===== src/rtl/baud_frac_generator_pkg.sv =====
// baud_pkg: shared constants for the fractional baud generator.
//   - selector encoding (presets 0..3, custom for 4..7)
//   - preset baud list and default oversample / fraction widths
//   - calc_div(): rounded fixed-point divisor {int,frac} for a given baud
package baud_pkg;

    localparam int DEF_OVERSAMPLE = 16;
    localparam int DEF_FRAC_W     = 4;

    localparam logic [2:0] SEL_9600   = 3'd0;
    localparam logic [2:0] SEL_19200  = 3'd1;
    localparam logic [2:0] SEL_57600  = 3'd2;
    localparam logic [2:0] SEL_115200 = 3'd3;
    localparam logic [2:0] SEL_CUSTOM = 3'd4;   // 4..7 all select the shadow register

    localparam int NUM_PRESETS = 4;
    localparam int PRESET_BAUD [NUM_PRESETS] = '{9600, 19200, 57600, 115200};

    // round(clk_freq * 2^frac_w / (baud * os)), returned as {int,frac}
    function automatic longint calc_div(input int clk_freq, input int baud,
                                        input int os, input int frac_w);
        longint num;
        longint den;
        num = longint'(clk_freq) * (longint'(1) << frac_w);
        den = longint'(baud) * longint'(os);
        return (2 * num + den) / (2 * den);
    endfunction

endpackage


===== src/rtl/baud_frac_generator_frac_period_counter.sv =====
// frac_period_counter: one oversample period at a time, with a fractional
// accumulator that stretches a period by one cycle whenever it carries.
//   clk, reset          clock, async active-high reset
//   run                 count this cycle
//   load                restart: cnt=0, acc=0, adopt load_int/load_frac
//   load_int/load_frac  divisor to adopt on load (already clamped)
//   wrap                last cycle of the current period while running
module frac_period_counter #(
    parameter int INT_W  = 16,
    parameter int FRAC_W = 4
) (
    input  logic              clk,
    input  logic              reset,
    input  logic              run,
    input  logic              load,
    input  logic [INT_W-1:0]  load_int,
    input  logic [FRAC_W-1:0] load_frac,
    output logic              wrap
);

    // period is one bit wider than int so int=max plus carry cannot overflow
    logic [INT_W:0]    cnt;
    logic [INT_W:0]    period;
    logic [FRAC_W-1:0] acc;
    logic [INT_W-1:0]  div_int;
    logic [FRAC_W-1:0] div_frac;
    logic [FRAC_W:0]   sum;

    assign sum  = {1'b0, acc} + {1'b0, div_frac};
    assign wrap = run && (cnt == period - (INT_W+1)'(1));

    always_ff @(posedge clk or posedge reset) begin
        if (reset) begin
            cnt      <= '0;
            period   <= (INT_W+1)'(2);
            acc      <= '0;
            div_int  <= INT_W'(2);
            div_frac <= '0;
        end else if (load) begin
            // first period after a load is the bare integer part
            cnt      <= '0;
            acc      <= '0;
            period   <= {1'b0, load_int};
            div_int  <= load_int;
            div_frac <= load_frac;
        end else if (wrap) begin
            cnt    <= '0;
            acc    <= sum[FRAC_W-1:0];
            period <= {1'b0, div_int} + {{INT_W{1'b0}}, sum[FRAC_W]};
        end else if (run) begin
            cnt <= cnt + (INT_W+1)'(1);
        end
    end

endmodule


===== src/rtl/baud_frac_generator.sv =====
// baud_frac_generator: fractional-N oversample tick generator for the UART.
//   clk, reset              clock, async active-high reset
//   enable                  counting enable (hold when low)
//   sync_restart            re-phase pulse from the RX start-bit detector
//   baud_selector           0..3 presets, 4..7 custom shadow divisor
//   custom_div_int/_frac    custom divisor, captured by custom_load
//   tick_os/tick_mid/tick_bit  oversample, mid-bit and end-of-bit pulses
//   os_index                oversample position within the bit
//   update_pending          a new divisor is waiting for the next boundary
//   cfg_error               the active divisor was clamped to 2
module baud_frac_generator
    import baud_pkg::*;
#(
    parameter int CLK_FREQ   = 100_000_000,
    parameter int OVERSAMPLE = DEF_OVERSAMPLE,
    parameter int INT_W      = 16,
    parameter int FRAC_W     = DEF_FRAC_W
) (
    input  logic                          clk,
    input  logic                          reset,
    input  logic                          enable,
    input  logic                          sync_restart,
    input  logic [2:0]                    baud_selector,
    input  logic [INT_W-1:0]              custom_div_int,
    input  logic [FRAC_W-1:0]             custom_div_frac,
    input  logic                          custom_load,
    output logic                          tick_os,
    output logic                          tick_mid,
    output logic                          tick_bit,
    output logic [$clog2(OVERSAMPLE)-1:0] os_index,
    output logic                          update_pending,
    output logic                          cfg_error
);

    localparam int OS_W  = $clog2(OVERSAMPLE);
    localparam int DIV_W = INT_W + FRAC_W;

    localparam logic [DIV_W-1:0] PDIV [NUM_PRESETS] = '{
        DIV_W'(calc_div(CLK_FREQ, PRESET_BAUD[0], OVERSAMPLE, FRAC_W)),
        DIV_W'(calc_div(CLK_FREQ, PRESET_BAUD[1], OVERSAMPLE, FRAC_W)),
        DIV_W'(calc_div(CLK_FREQ, PRESET_BAUD[2], OVERSAMPLE, FRAC_W)),
        DIV_W'(calc_div(CLK_FREQ, PRESET_BAUD[3], OVERSAMPLE, FRAC_W))
    };

    logic              start_pending;   // restart owed on the first enabled clock after reset
    logic [2:0]        sel_q;
    logic [INT_W-1:0]  shadow_int, shadow_int_nx, cand_int, load_int;
    logic [FRAC_W-1:0] shadow_frac, shadow_frac_nx, cand_frac, load_frac;
    logic              clamp, sel_change, restart, run, wrap, apply;

    // Candidate divisor always reflects the latest selection, so whatever is
    // applied at the boundary is the most recent request.
    always_comb begin
        shadow_int_nx  = custom_load ? custom_div_int  : shadow_int;
        shadow_frac_nx = custom_load ? custom_div_frac : shadow_frac;
        if (baud_selector < SEL_CUSTOM) begin
            cand_int  = PDIV[baud_selector[1:0]][DIV_W-1:FRAC_W];
            cand_frac = PDIV[baud_selector[1:0]][FRAC_W-1:0];
        end else begin
            cand_int  = shadow_int_nx;
            cand_frac = shadow_frac_nx;
        end
    end

    assign clamp     = cand_int < INT_W'(2);
    assign load_int  = clamp ? INT_W'(2) : cand_int;
    assign load_frac = clamp ? '0 : cand_frac;

    assign sel_change = (baud_selector != sel_q) ||
                        (custom_load && baud_selector >= SEL_CUSTOM);
    assign restart    = sync_restart || (start_pending && enable);
    assign run        = enable && !start_pending;
    // boundary apply only when something is pending, so cnt never truncates
    assign apply      = restart || (wrap && update_pending);

    frac_period_counter #(
        .INT_W  (INT_W),
        .FRAC_W (FRAC_W)
    ) u_period (
        .clk       (clk),
        .reset     (reset),
        .run       (run),
        .load      (apply),
        .load_int  (load_int),
        .load_frac (load_frac),
        .wrap      (wrap)
    );

    assign tick_os  = wrap && !sync_restart;
    assign tick_mid = tick_os && (os_index == OS_W'(OVERSAMPLE/2 - 1));
    assign tick_bit = tick_os && (os_index == OS_W'(OVERSAMPLE - 1));

    always_ff @(posedge clk or posedge reset) begin
        if (reset) begin
            start_pending  <= 1'b1;
            sel_q          <= SEL_9600;
            shadow_int     <= PDIV[0][DIV_W-1:FRAC_W];
            shadow_frac    <= PDIV[0][FRAC_W-1:0];
            update_pending <= 1'b1;
            cfg_error      <= 1'b0;
            os_index       <= '0;
        end else begin
            sel_q       <= baud_selector;
            shadow_int  <= shadow_int_nx;
            shadow_frac <= shadow_frac_nx;
            if (apply) begin
                start_pending <= 1'b0;
                cfg_error     <= clamp;
            end
            update_pending <= apply ? 1'b0 : (update_pending | sel_change);
            if (restart)
                os_index <= '0;
            else if (tick_os)
                os_index <= os_index + OS_W'(1);
        end
    end

endmodule


===== config.mk =====
export PLATFORM = asap7
export DESIGN_NAME = baud_frac_generator
export DESIGN_NICKNAME = d
export VERILOG_FILES = /design/src/rtl/baud_frac_generator_pkg.sv /design/src/rtl/baud_frac_generator_frac_period_counter.sv /design/src/rtl/baud_frac_generator.sv
export SDC_FILE = /design/constraint.sdc
export NUM_CORES = 1
export LEC_CHECK = 0
export BUFFER_PORTS_ARGS = -buffer_cell BUFx3_ASAP7_75t_R
export CAP_MARGIN = 40
export CORE_AREA = 3 3 18 18.2
export CORNER = BC
export DETAILED_ROUTE_END_ITERATION = 8
export DIE_AREA = 0 0 21 21.2
export HOLD_SLACK_MARGIN = 12.0
export PLACE_DENSITY = 0.62
export SYNTH_ARGS = -nofsm -noshare
export SYNTH_HDL_FRONTEND = slang
export SYNTH_SLANG_ARGS = --single-unit

===== constraint.sdc =====
# times in ps, capacitances in fF
create_clock -name clk -period 315 [get_ports clk]
set_input_delay 63 -clock clk [delete_from_list [all_inputs] [get_ports clk]]
set_output_delay 63 -clock clk [all_outputs]
set_load 5 [all_outputs]

* Word-level counts from Yosys, hierarchy flattened
Index checks and enable logic that the tools add are counted.
** Operators by class
- $add $sub $neg :: 5
- Multiply operators :: 0
- Div/mod/pow operators :: 0
- Magnitude comparators :: 4
- Equality and inequality tests :: 4
- Shifts and indexed selects :: 0
- Mux-type cells :: 19
- Bitwise operators :: 2
- Reduce and logical (&&, ||, !) cells :: 16
** Operator list (number)
- $mux 17 :: 5
- $mux 16 :: 3
- $bmux 20 s2 :: 1
- $mux 20 :: 2
- $mux 4 :: 7
- $add 16x1->17 :: 1
- $add 17x1->17 const B :: 1
- $eq 17x17->1 :: 1
- $sub 17x1->17 const B :: 1
- $lt 16x2->1 const B :: 1
- $logic_and 1x1->1 :: 8
- $ge 3x3->1 const B :: 2
- $add 4x4->5 :: 1
- $add 4x1->4 const B :: 1
- $eq 4x3->1 const B :: 1
- $eq 4x4->1 const B :: 1
- $reduce_bool 2->1 :: 2
- $logic_or 1x1->1 :: 3
- $lt 3x3->1 const B :: 1
- $ne 3x3->1 :: 1
- $not 2->3 :: 1
- $reduce_bool 3->1 :: 1
- $logic_not 1->1 :: 2
- $mux 1 :: 1
- $or 1x1->1 :: 1
** Storage, ports and cells
- Register bits after elaboration :: 88
- Bits in latches :: 0
- Memory bits (writable) :: 0
- ROM bits :: 0
- Bits of input ports :: 28
- Output and inout bits :: 9
- Word-level logic and storage cells :: 62
- Memories kept :: 0

* Longest topological paths before layout
Gate-level depths: netlist of the first run.
- Word-level depth :: 8
- Depth in mapped cells :: 10
- Gate-level depth less buffers :: 9

* By module
A second synthesis of the first run with hierarchy kept.
** Unflattened totals
- Cells, all modules :: 585
- Area, all modules :: 82.946 µm²
** Modules (own cells, without submodules)
- frac_period_counter :: times used 1, cells an instance 414, area each 59.253 µm², seq. area each 21.987 µm²
- baud_frac_generator :: times used 1, cells an instance 171, area each 23.692 µm², seq. area each 11.372 µm²

* Least setup slack after synthesis of the first run
OpenSTA, ideal clock, no wires.
- Path kind :: register to output
- From :: register u_period.period[5]
- To :: output port tick_bit
- Data arrival time :: 299.3 ps
- Data required time :: 252.0 ps
- Setup slack :: -47.3 ps
- Cell stages (with the launch flop) :: 10
- Buffers on the path :: 2
- Cell sequence :: DFFASRHQNx1 AND4x1 BUFx3 AND5x1 XNOR2x2 OR4x1 OR4x1 BUFx3 OR5x1 NOR2x1
** Between the ends
- Longest elaborated chain between the ends :: 5
** Ends and longest elaborated chain
- start: declaration :: line baud_frac_generator_frac_period_counter.sv:23 : logic [INT_W:0] period;
- start signal: assignment :: line baud_frac_generator_frac_period_counter.sv:35 : period <= (INT_W+1)'(2);
- start signal: assignment :: line baud_frac_generator_frac_period_counter.sv:43 : period <= {1'b0, load_int};
- start signal: assignment :: line baud_frac_generator_frac_period_counter.sv:49 : period <= {1'b0, div_int} + {{INT_W{1'b0}}, sum[FRAC_W]};
- $sub 17x1->17 :: line baud_frac_generator_frac_period_counter.sv:30 : assign wrap = run && (cnt == period - (INT_W+1)'(1));
- $eq 17x17->1 :: line baud_frac_generator_frac_period_counter.sv:30
- $logic_and 1x1->1 :: line baud_frac_generator_frac_period_counter.sv:30
- $logic_and 1x1->1 :: line baud_frac_generator.sv:89 : assign tick_os = wrap && !sync_restart;
- $logic_and 1x1->1 :: line baud_frac_generator.sv:91 : assign tick_bit = tick_os && (os_index == OS_W'(OVERSAMPLE - 1));
- end: declaration :: line baud_frac_generator.sv:29 : output logic tick_bit,
Every way passes these cells.

* Final worst setup path of the first run
- From :: register u_period.period[0]
- To :: output port tick_bit
Same word-level chain as after synthesis.

==> results of run 1 <==
==> final timing paths <==
check                                     start              endpoint  slack (ps)  cells after the start
max                          u_period.period[0]              tick_bit         -63                      9
min                          custom_div_frac[1]        shadow_frac[1]          24                      2
max reg2reg                  u_period.period[3]    u_period.period[2]           9                     10
min reg2reg                u_period.div_int[12]  u_period.div_int[12]          42                      1
max in group asynchronous                 reset   u_period.div_int[8]         202                      3
min in group asynchronous                 reset           os_index[2]          36                      2
==> routing by layer <==
metal | vias up | part of all wire [%] | global-route usage, %
M7 | - | 0 | 0
M4 | 35 | 9.7 | 2.09
M2 | 3606 | 37 | 11.5
M5 | 0 | 1.5 | 0.958
M6 | 0 | 0 | 0
M3 | 292 | 52 | 11.0
M1 | 2388 | - | -
==> power by group <==
part           internal (uW)  leakage (uW)  total, uW  switching, uW
Combinational            141        0.0424        280            139
Sequential               335       0.00977        363           27.9
Clock                   89.5       0.00109        242            152
==> worst max-delay path: cells and delay by family (launching register included) <==
family	cells	cell delay, ps
simple gates	5	138
compound gates	1	23
buf+inv	2	35
flops	1	45
xor+xnor	1	21
==> sequential cells by signal, indices dropped and copies added, names as in the netlist, 3 cells and up <==
register,count
os_index,4
sel_q,3
shadow_frac,4
shadow_int,16
u_period.acc,4
u_period.cnt,17
u_period.div_frac,4
u_period.div_int,16
u_period.period,17
==> cell families (layout without fill, tap and decap cells) <==
| logic type | Yosys count | count (layout) | share of synthesized area [%] |
|---|---|---|---|
| other | 1 | 88 | 0.0497 |
| xor gates and xnor gates | 39 | 39 | 7.14 |
| buffers and inverters | 97 | 184 | 6.75 |
| adders and majority gates | 4 | 4 | 0.762 |
| AOI/OAI and AO/OA | 167 | 167 | 24.4 |
| DFF | 88 | 88 | 37.9 |
| and+or+nand+nor | 214 | 214 | 23.1 |
==> cell type report <==
type                    count  share of cell area [%]
inverters                  58                    2.46
clock inverters             4                   0.352
well taps                 110                    3.09
repair buffers            110                    9.68
clock buffers              12                    1.10
tie cells                  88                    3.71
multi-input cells         424                    47.4
flip-flops and latches     88                    32.2
==> stage by stage <==
stage	hold slack [ps]	util (%)	total power (uW)	instance area (um^2)
4_1_cts	12.1	46.5	886	103
6_report	24.4	46.7	884	104
3_5_place_dp	41.5	45.6	647	101
2_1_floorplan	39.8	-	586	92.2
3_3_place_gp	41.3	45.6	644	101
5_1_grt	21.5	46.7	913	104
==> cell usage after synthesis (3+ instances only) <==
cell         instances  area [um^2]
DFFASRHQNx1         88         33.4
OA31x2              19         4.16
AND5x1               6        0.700
AO21x1              50         4.37
AND4x1              17         1.74
AOI211x1             5        0.875
NOR2x1              50         4.37
NAND3x1              3        0.481
AO31x2               3        0.700
XOR2x2               9         1.44
NOR3x1               3        0.481
BUFx3                8        0.700
OR5x1                9         1.05
AND3x1              33         2.89
OR4x1                8        0.816
OA21x2              12         1.22
AOI22x1              7         1.02
NAND2x1             24         2.10
AOI21x1             20         2.33
INVx1               58         2.54
OAI22x1              9         1.31
OA211x2              7        0.816
OR2x2               14         1.22
OAI21x1             16         1.87
BUFx2               26         1.90
BUFx6f               3        0.437
XNOR2x2             28         4.49
AND2x2              16         1.40
OR3x1               27         2.36
AO22x1               8         1.05
==> what timing repair did <==
item	CTS	global route
setup buffers	4	1
setup endpoints to repair	3	3
resized for setup	5	1
hold buffers	0	2
hold endpoints to repair	0	2
pin swaps	7	4
==> impl_metrics.env, run 1 <==
export IMPL_status="finished with violations"
export IMPL_violations="setup timing"
export IMPL_regArea_um2=33.4
export IMPL_drtAntennaViolNets=0
export IMPL_yosys_register_bits=88
export IMPL_cts_sinks=88
export IMPL_dpl_worst_slack_ps=-13.7
export IMPL_drv_slew=0
export IMPL_area_delta_synth_final_pct=17.7
export IMPL_cp_start_kind="flop"
export IMPL_placement_rows=55
export IMPL_worstPathMaxFanout=6
export IMPL_yosysWarnings=1
export IMPL_hp_class="in -> reg"
export IMPL_fp_coreArea_um2=222
export IMPL_finalHoldViolations=0
export IMPL_final_cell_mix="BUFx3, DFFASRHQNx1, TIEHIx1"
export IMPL_via_per_inst=7.07
export IMPL_root_buffer="BUFx4"
export IMPL_placed_cells=871
export IMPL_leakage_uw=0.0532
export IMPL_cts_buffers=9
export IMPL_final_setup_worst_slack_ps=-63.0
export IMPL_grtUsageTotal_pct=5.27
export IMPL_arrival_ps=315
export IMPL_grt_pass1_wl_um=3060
export IMPL_cts_max_path_buffers=2
export IMPL_fin_crit_sh_pct=120
export IMPL_drive_gt1_share_pct=31.9
export IMPL_grt_max_degree=34
export IMPL_final_setup_tns_ps=-154
export IMPL_fin_nets=809
export IMPL_fp_dieH_um=21.2
export IMPL_drt_iter0_drc=116
export IMPL_dieArea_um2=445
export IMPL_first_global_vias=5775
export IMPL_p_per_area_nw_per_um2=8530
export IMPL_drt_m2_wl_um=725
export IMPL_critPathCaptureType="output pin"
export IMPL_multiInputGateArea_um2=49.1
export IMPL_ys_seq_area_share_pct=37.9
export IMPL_route_m4_wl_um=189
export IMPL_drc_errors=0
export IMPL_drv_cap=0
export IMPL_async_flop_share_pct=100
export IMPL_worstPathCellList="AND4x2 -> BUFx6f -> AND4x1 -> XOR2x2 -> AO221x1 -> OR4x1 -> OR5x1 -> NOR2x1 -> BUFx3"
export IMPL_min_period_ps=378
export IMPL_hpwl_um=1540
export IMPL_fp_dieW_um=21
export IMPL_routedWlPerCell_um=2.18
export IMPL_cts_tree="done"
export IMPL_pin_count=37
export IMPL_initial_utilization_pct=39.6
export IMPL_required_ps=252
export IMPL_synth_cells=610
export IMPL_synth_area_um2=88.1
export IMPL_wirelength_um=1950
export IMPL_layout_commonest_cell="BUFx3"
export IMPL_finalNonFillerCells=894
export IMPL_dr_pass1_iters=4
export IMPL_path_clk_slew_ps=23
export IMPL_ir_drop_v=0.00361
export IMPL_m3RoutedLength_um=1010
export IMPL_gp_congestion=0.560
export IMPL_n_antenna_cell=0
export IMPL_fillers=1110
export IMPL_cp_slowest_cell="DFFASRHQNx1"
export IMPL_crit_type="reg -> out"
export IMPL_skew_ps=4.03
export IMPL_synth_cell_types=46
export IMPL_worst_pin_slew_ps=132
export IMPL_relSlewSlack_pct=58.9
export IMPL_io_buffer_count=36
export IMPL_grt_remaining_overflow=0
export IMPL_max_freq_ghz=2.65
export IMPL_setup_viol=3
export IMPL_rsz0062_at_grt="true"
export IMPL_avgSynthCellArea_um2=0.144
export IMPL_synthFlopType="DFFASRHQNx1"
export IMPL_vias=6321
export IMPL_max_stage_delay_ps=45
export IMPL_clk_latency_ps=50
export IMPL_cts_max_level=3
Note: power is estimated with default switching activity, not from simulation.
==> run 2: changes to the inputs <==
--- a/config.mk
+++ b/config.mk
@@ -12,7 +12,6 @@
 export DETAILED_ROUTE_END_ITERATION = 8
 export DIE_AREA = 0 0 21 21.2
 export HOLD_SLACK_MARGIN = 12.0
-export PLACE_DENSITY = 0.62
 export SYNTH_ARGS = -nofsm -noshare
 export SYNTH_HDL_FRONTEND = slang
 export SYNTH_SLANG_ARGS = --single-unit
==> constraint.sdc (replaced) <==
# times in ps, capacitances in fF
create_clock -name clk -period 315 [get_ports clk]
set_input_delay 15.75 -clock clk [delete_from_list [all_inputs] [get_ports clk]]
set_output_delay 15.75 -clock clk [all_outputs]
set_load 5 [all_outputs]
==> run 2 against run 1 <==
The flow still finishes with violations (setup timing). Wire length up 6.5%. Combinational power increased by 6%. First-iteration DRC count increased by 2.6%. Critical path type unchanged. Largest cell class unchanged. Highest routed layer unchanged.
==> impl_metrics.env, run 2 (synthesis gave the netlist of run 1 again) <==
export IMPL_root_buffer="BUFx4"
export IMPL_hpwl_um=1520
export IMPL_layout_commonest_cell="BUFx2"
export IMPL_dieArea_um2=445
export IMPL_max_stage_delay_ps=49
export IMPL_pin_count=37
export IMPL_drt_m2_wl_um=757
export IMPL_required_ps=299
export IMPL_ir_drop_v=0.00283
export IMPL_violations="setup timing"
export IMPL_place_area_um2=97.4
export IMPL_cts_max_level=3
export IMPL_max_freq_ghz=2.97
export IMPL_seq_power_share_pct=40.5
export IMPL_p_sw_uw=335
export IMPL_clkPwrFrac_pct=26.8
export IMPL_placed_cells=833
export IMPL_grtUsageTotal_pct=5.53
export IMPL_fp_dieH_um=21.2
export IMPL_gp_congestion=0.577
export IMPL_cp_slowest_cell="DFFASRHQNx1"
export IMPL_switching_share_pct=37.0
export IMPL_finalNonFillerCells=960
export IMPL_path_clk_slew_ps=22
export IMPL_cts_tree="done"
export IMPL_fin_crit_sh_pct=107
export IMPL_hp_class="in -> reg"
export IMPL_crit_type="reg -> out"
export IMPL_min_from="sync_restart"
export IMPL_setup_viol=3
export IMPL_routedWlPerCell_um=2.16
export IMPL_relSlewSlack_pct=55.6
export IMPL_final_setup_tns_ps=-43.1
export IMPL_p_per_area_nw_per_um2=8340
export IMPL_worst_pin_slew_ps=142
export IMPL_grt_remaining_overflow=0
export IMPL_drc_errors=0
export IMPL_first_global_vias=6084
export IMPL_drv_slew=0
export IMPL_status="finished with violations"
export IMPL_drv_cap=0
export IMPL_drt_iter0_drc=119
export IMPL_reg_top3="u_period.cnt (17), u_period.period (17)"
export IMPL_m3RoutedLength_um=1080
export IMPL_arrival_ps=321
export IMPL_stdcell_area_um2=108
export IMPL_worstPathCellList="AND4x2 -> AND5x2 -> XNOR2x2 -> OR4x1 -> OR4x1 -> OR5x1 -> NOR2x1 -> BUFx3"
export IMPL_placement_rows=55
export IMPL_fillers=1100
export IMPL_dpl_worst_slack_ps=7.84
export IMPL_final_cell_mix="BUFx2, DFFASRHQNx1, TIEHIx1"
export IMPL_critPathCaptureType="output pin"
export IMPL_rsz0062_at_grt="true"
export IMPL_internal_power_uw=569
export IMPL_n_antenna_cell=0
export IMPL_r2r_start="u_period.period[1]"
export IMPL_rrSetupSlack_ps=11
export IMPL_clk_latency_ps=51
export IMPL_vias=6687
export IMPL_fp_dieW_um=21
export IMPL_skew_ps=4.65
export IMPL_r2r_cells=10
export IMPL_cts_buffers=9
export IMPL_final_setup_worst_slack_ps=-21.3
export IMPL_fp_coreArea_um2=222
export IMPL_leakage_uw=0.0553
export IMPL_min_period_ps=336
export IMPL_via_per_inst=6.97
export IMPL_dr_pass1_iters=4
export IMPL_worst_hold_path_num_cells=4
export IMPL_cp_start_kind="flop"
export IMPL_finalHoldViolations=0
export IMPL_fin_util_pct=48.8
export IMPL_comb_power_share_pct=32.7
export IMPL_cts_max_path_buffers=2
export IMPL_initial_utilization_pct=39.6
export IMPL_area_delta_synth_final_pct=23.1
export IMPL_grt_max_degree=51
export IMPL_hold_end="u_period.cnt[0]"
export IMPL_route_m4_wl_um=195
export IMPL_worstPathMaxFanout=6
export IMPL_wirelength_um=2080
export IMPL_cpMostUsedCell="OR4x1"
export IMPL_drtAntennaViolNets=0
export IMPL_reg2reg_to="u_period.cnt[3]"
export IMPL_fin_nets=876
export IMPL_cts_sinks=88
export IMPL_io_buffer_count=36
export IMPL_grt_pass1_wl_um=3210
export IMPL_drive_gt1_share_pct=37.4
## run 2: cell count changes in the layout (fill, tap and decap cells not counted), moves of 2 or more
cell / previous run / this run
BUFx3: 100 / 78
BUFx4f: 1 / 3
BUFx2: 5 / 90
BUFx6f: 7 / 5
## run 2: how the worst max path moves through the flow
stage / slack, ps / from / depth (start not counted) / to
3_3_place_gp: 14 / u_period.period[3] / 8 / u_period.period[6]
3_5_place_dp: 8 / u_period.period[3] / 8 / u_period.period[6]
2_1_floorplan: 2 / u_period.period[5] / 9 / tick_bit
5_1_grt: -30 / u_period.period[1] / 8 / tick_bit
6_report: -21 / u_period.period[1] / 8 / tick_bit
4_1_cts: -22 / u_period.period[1] / 8 / tick_bit
## run 2: repair_timing
action / CTS / global route
hold endpoints to repair: 93 / 19
resized for setup: 7 / 9
setup endpoints to repair: 3 / 7
setup buffers: 11 / 10
hold buffers: 81 / 9
pin swaps: 11 / 4
## run 2: area by class of cell
class	instances	area (um^2)	share of cell area, %
inverters	58	2.55	2.35
repair buffers	177	14.8	13.6
clock buffers	9	0.919	0.848
clock inverters	6	0.525	0.484
well taps	110	3.21	2.96
multi-input cells	424	49.2	45.4
flip-flops and latches	88	33.4	30.8
tie cells	88	3.85	3.55
## run 2: power by group through the flow
stage | Sequential (uW) | Combinational, uW | Clock [uW]
floorplan | 374 | 212 | 0
global placement | 376 | 249 | 0
detailed placement | 376 | 251 | 0
CTS | 366 | 287 | 244
global route | 368 | 309 | 257
finish | 366 | 296 | 242
## run 2: stage by stage
step,hold slack (ps),total power [uW]
floorplan,5.78,585
global placement,20.0,625
detailed placement,20.2,627
CTS,12.2,897
global route,12.1,934
finish,14.7,904
## run 2: critical path: cells and delay by family (launching register included)
kind	cells	cell delay, ps
DFF	1	49
xor gates and xnor gates	1	26
and+or+nand+nor	6	176
buffers and inverters	1	18
## run 2: layer usage
metal	vias to the layer above	share of wire [%]	GRT usage, %
M7	-	0	0
M3	295	52	11.7
M1	2520	-	-
M2	3827	36	11.8
M4	45	9.4	2.12
M6	0	0	0
M5	0	2.2	1.06
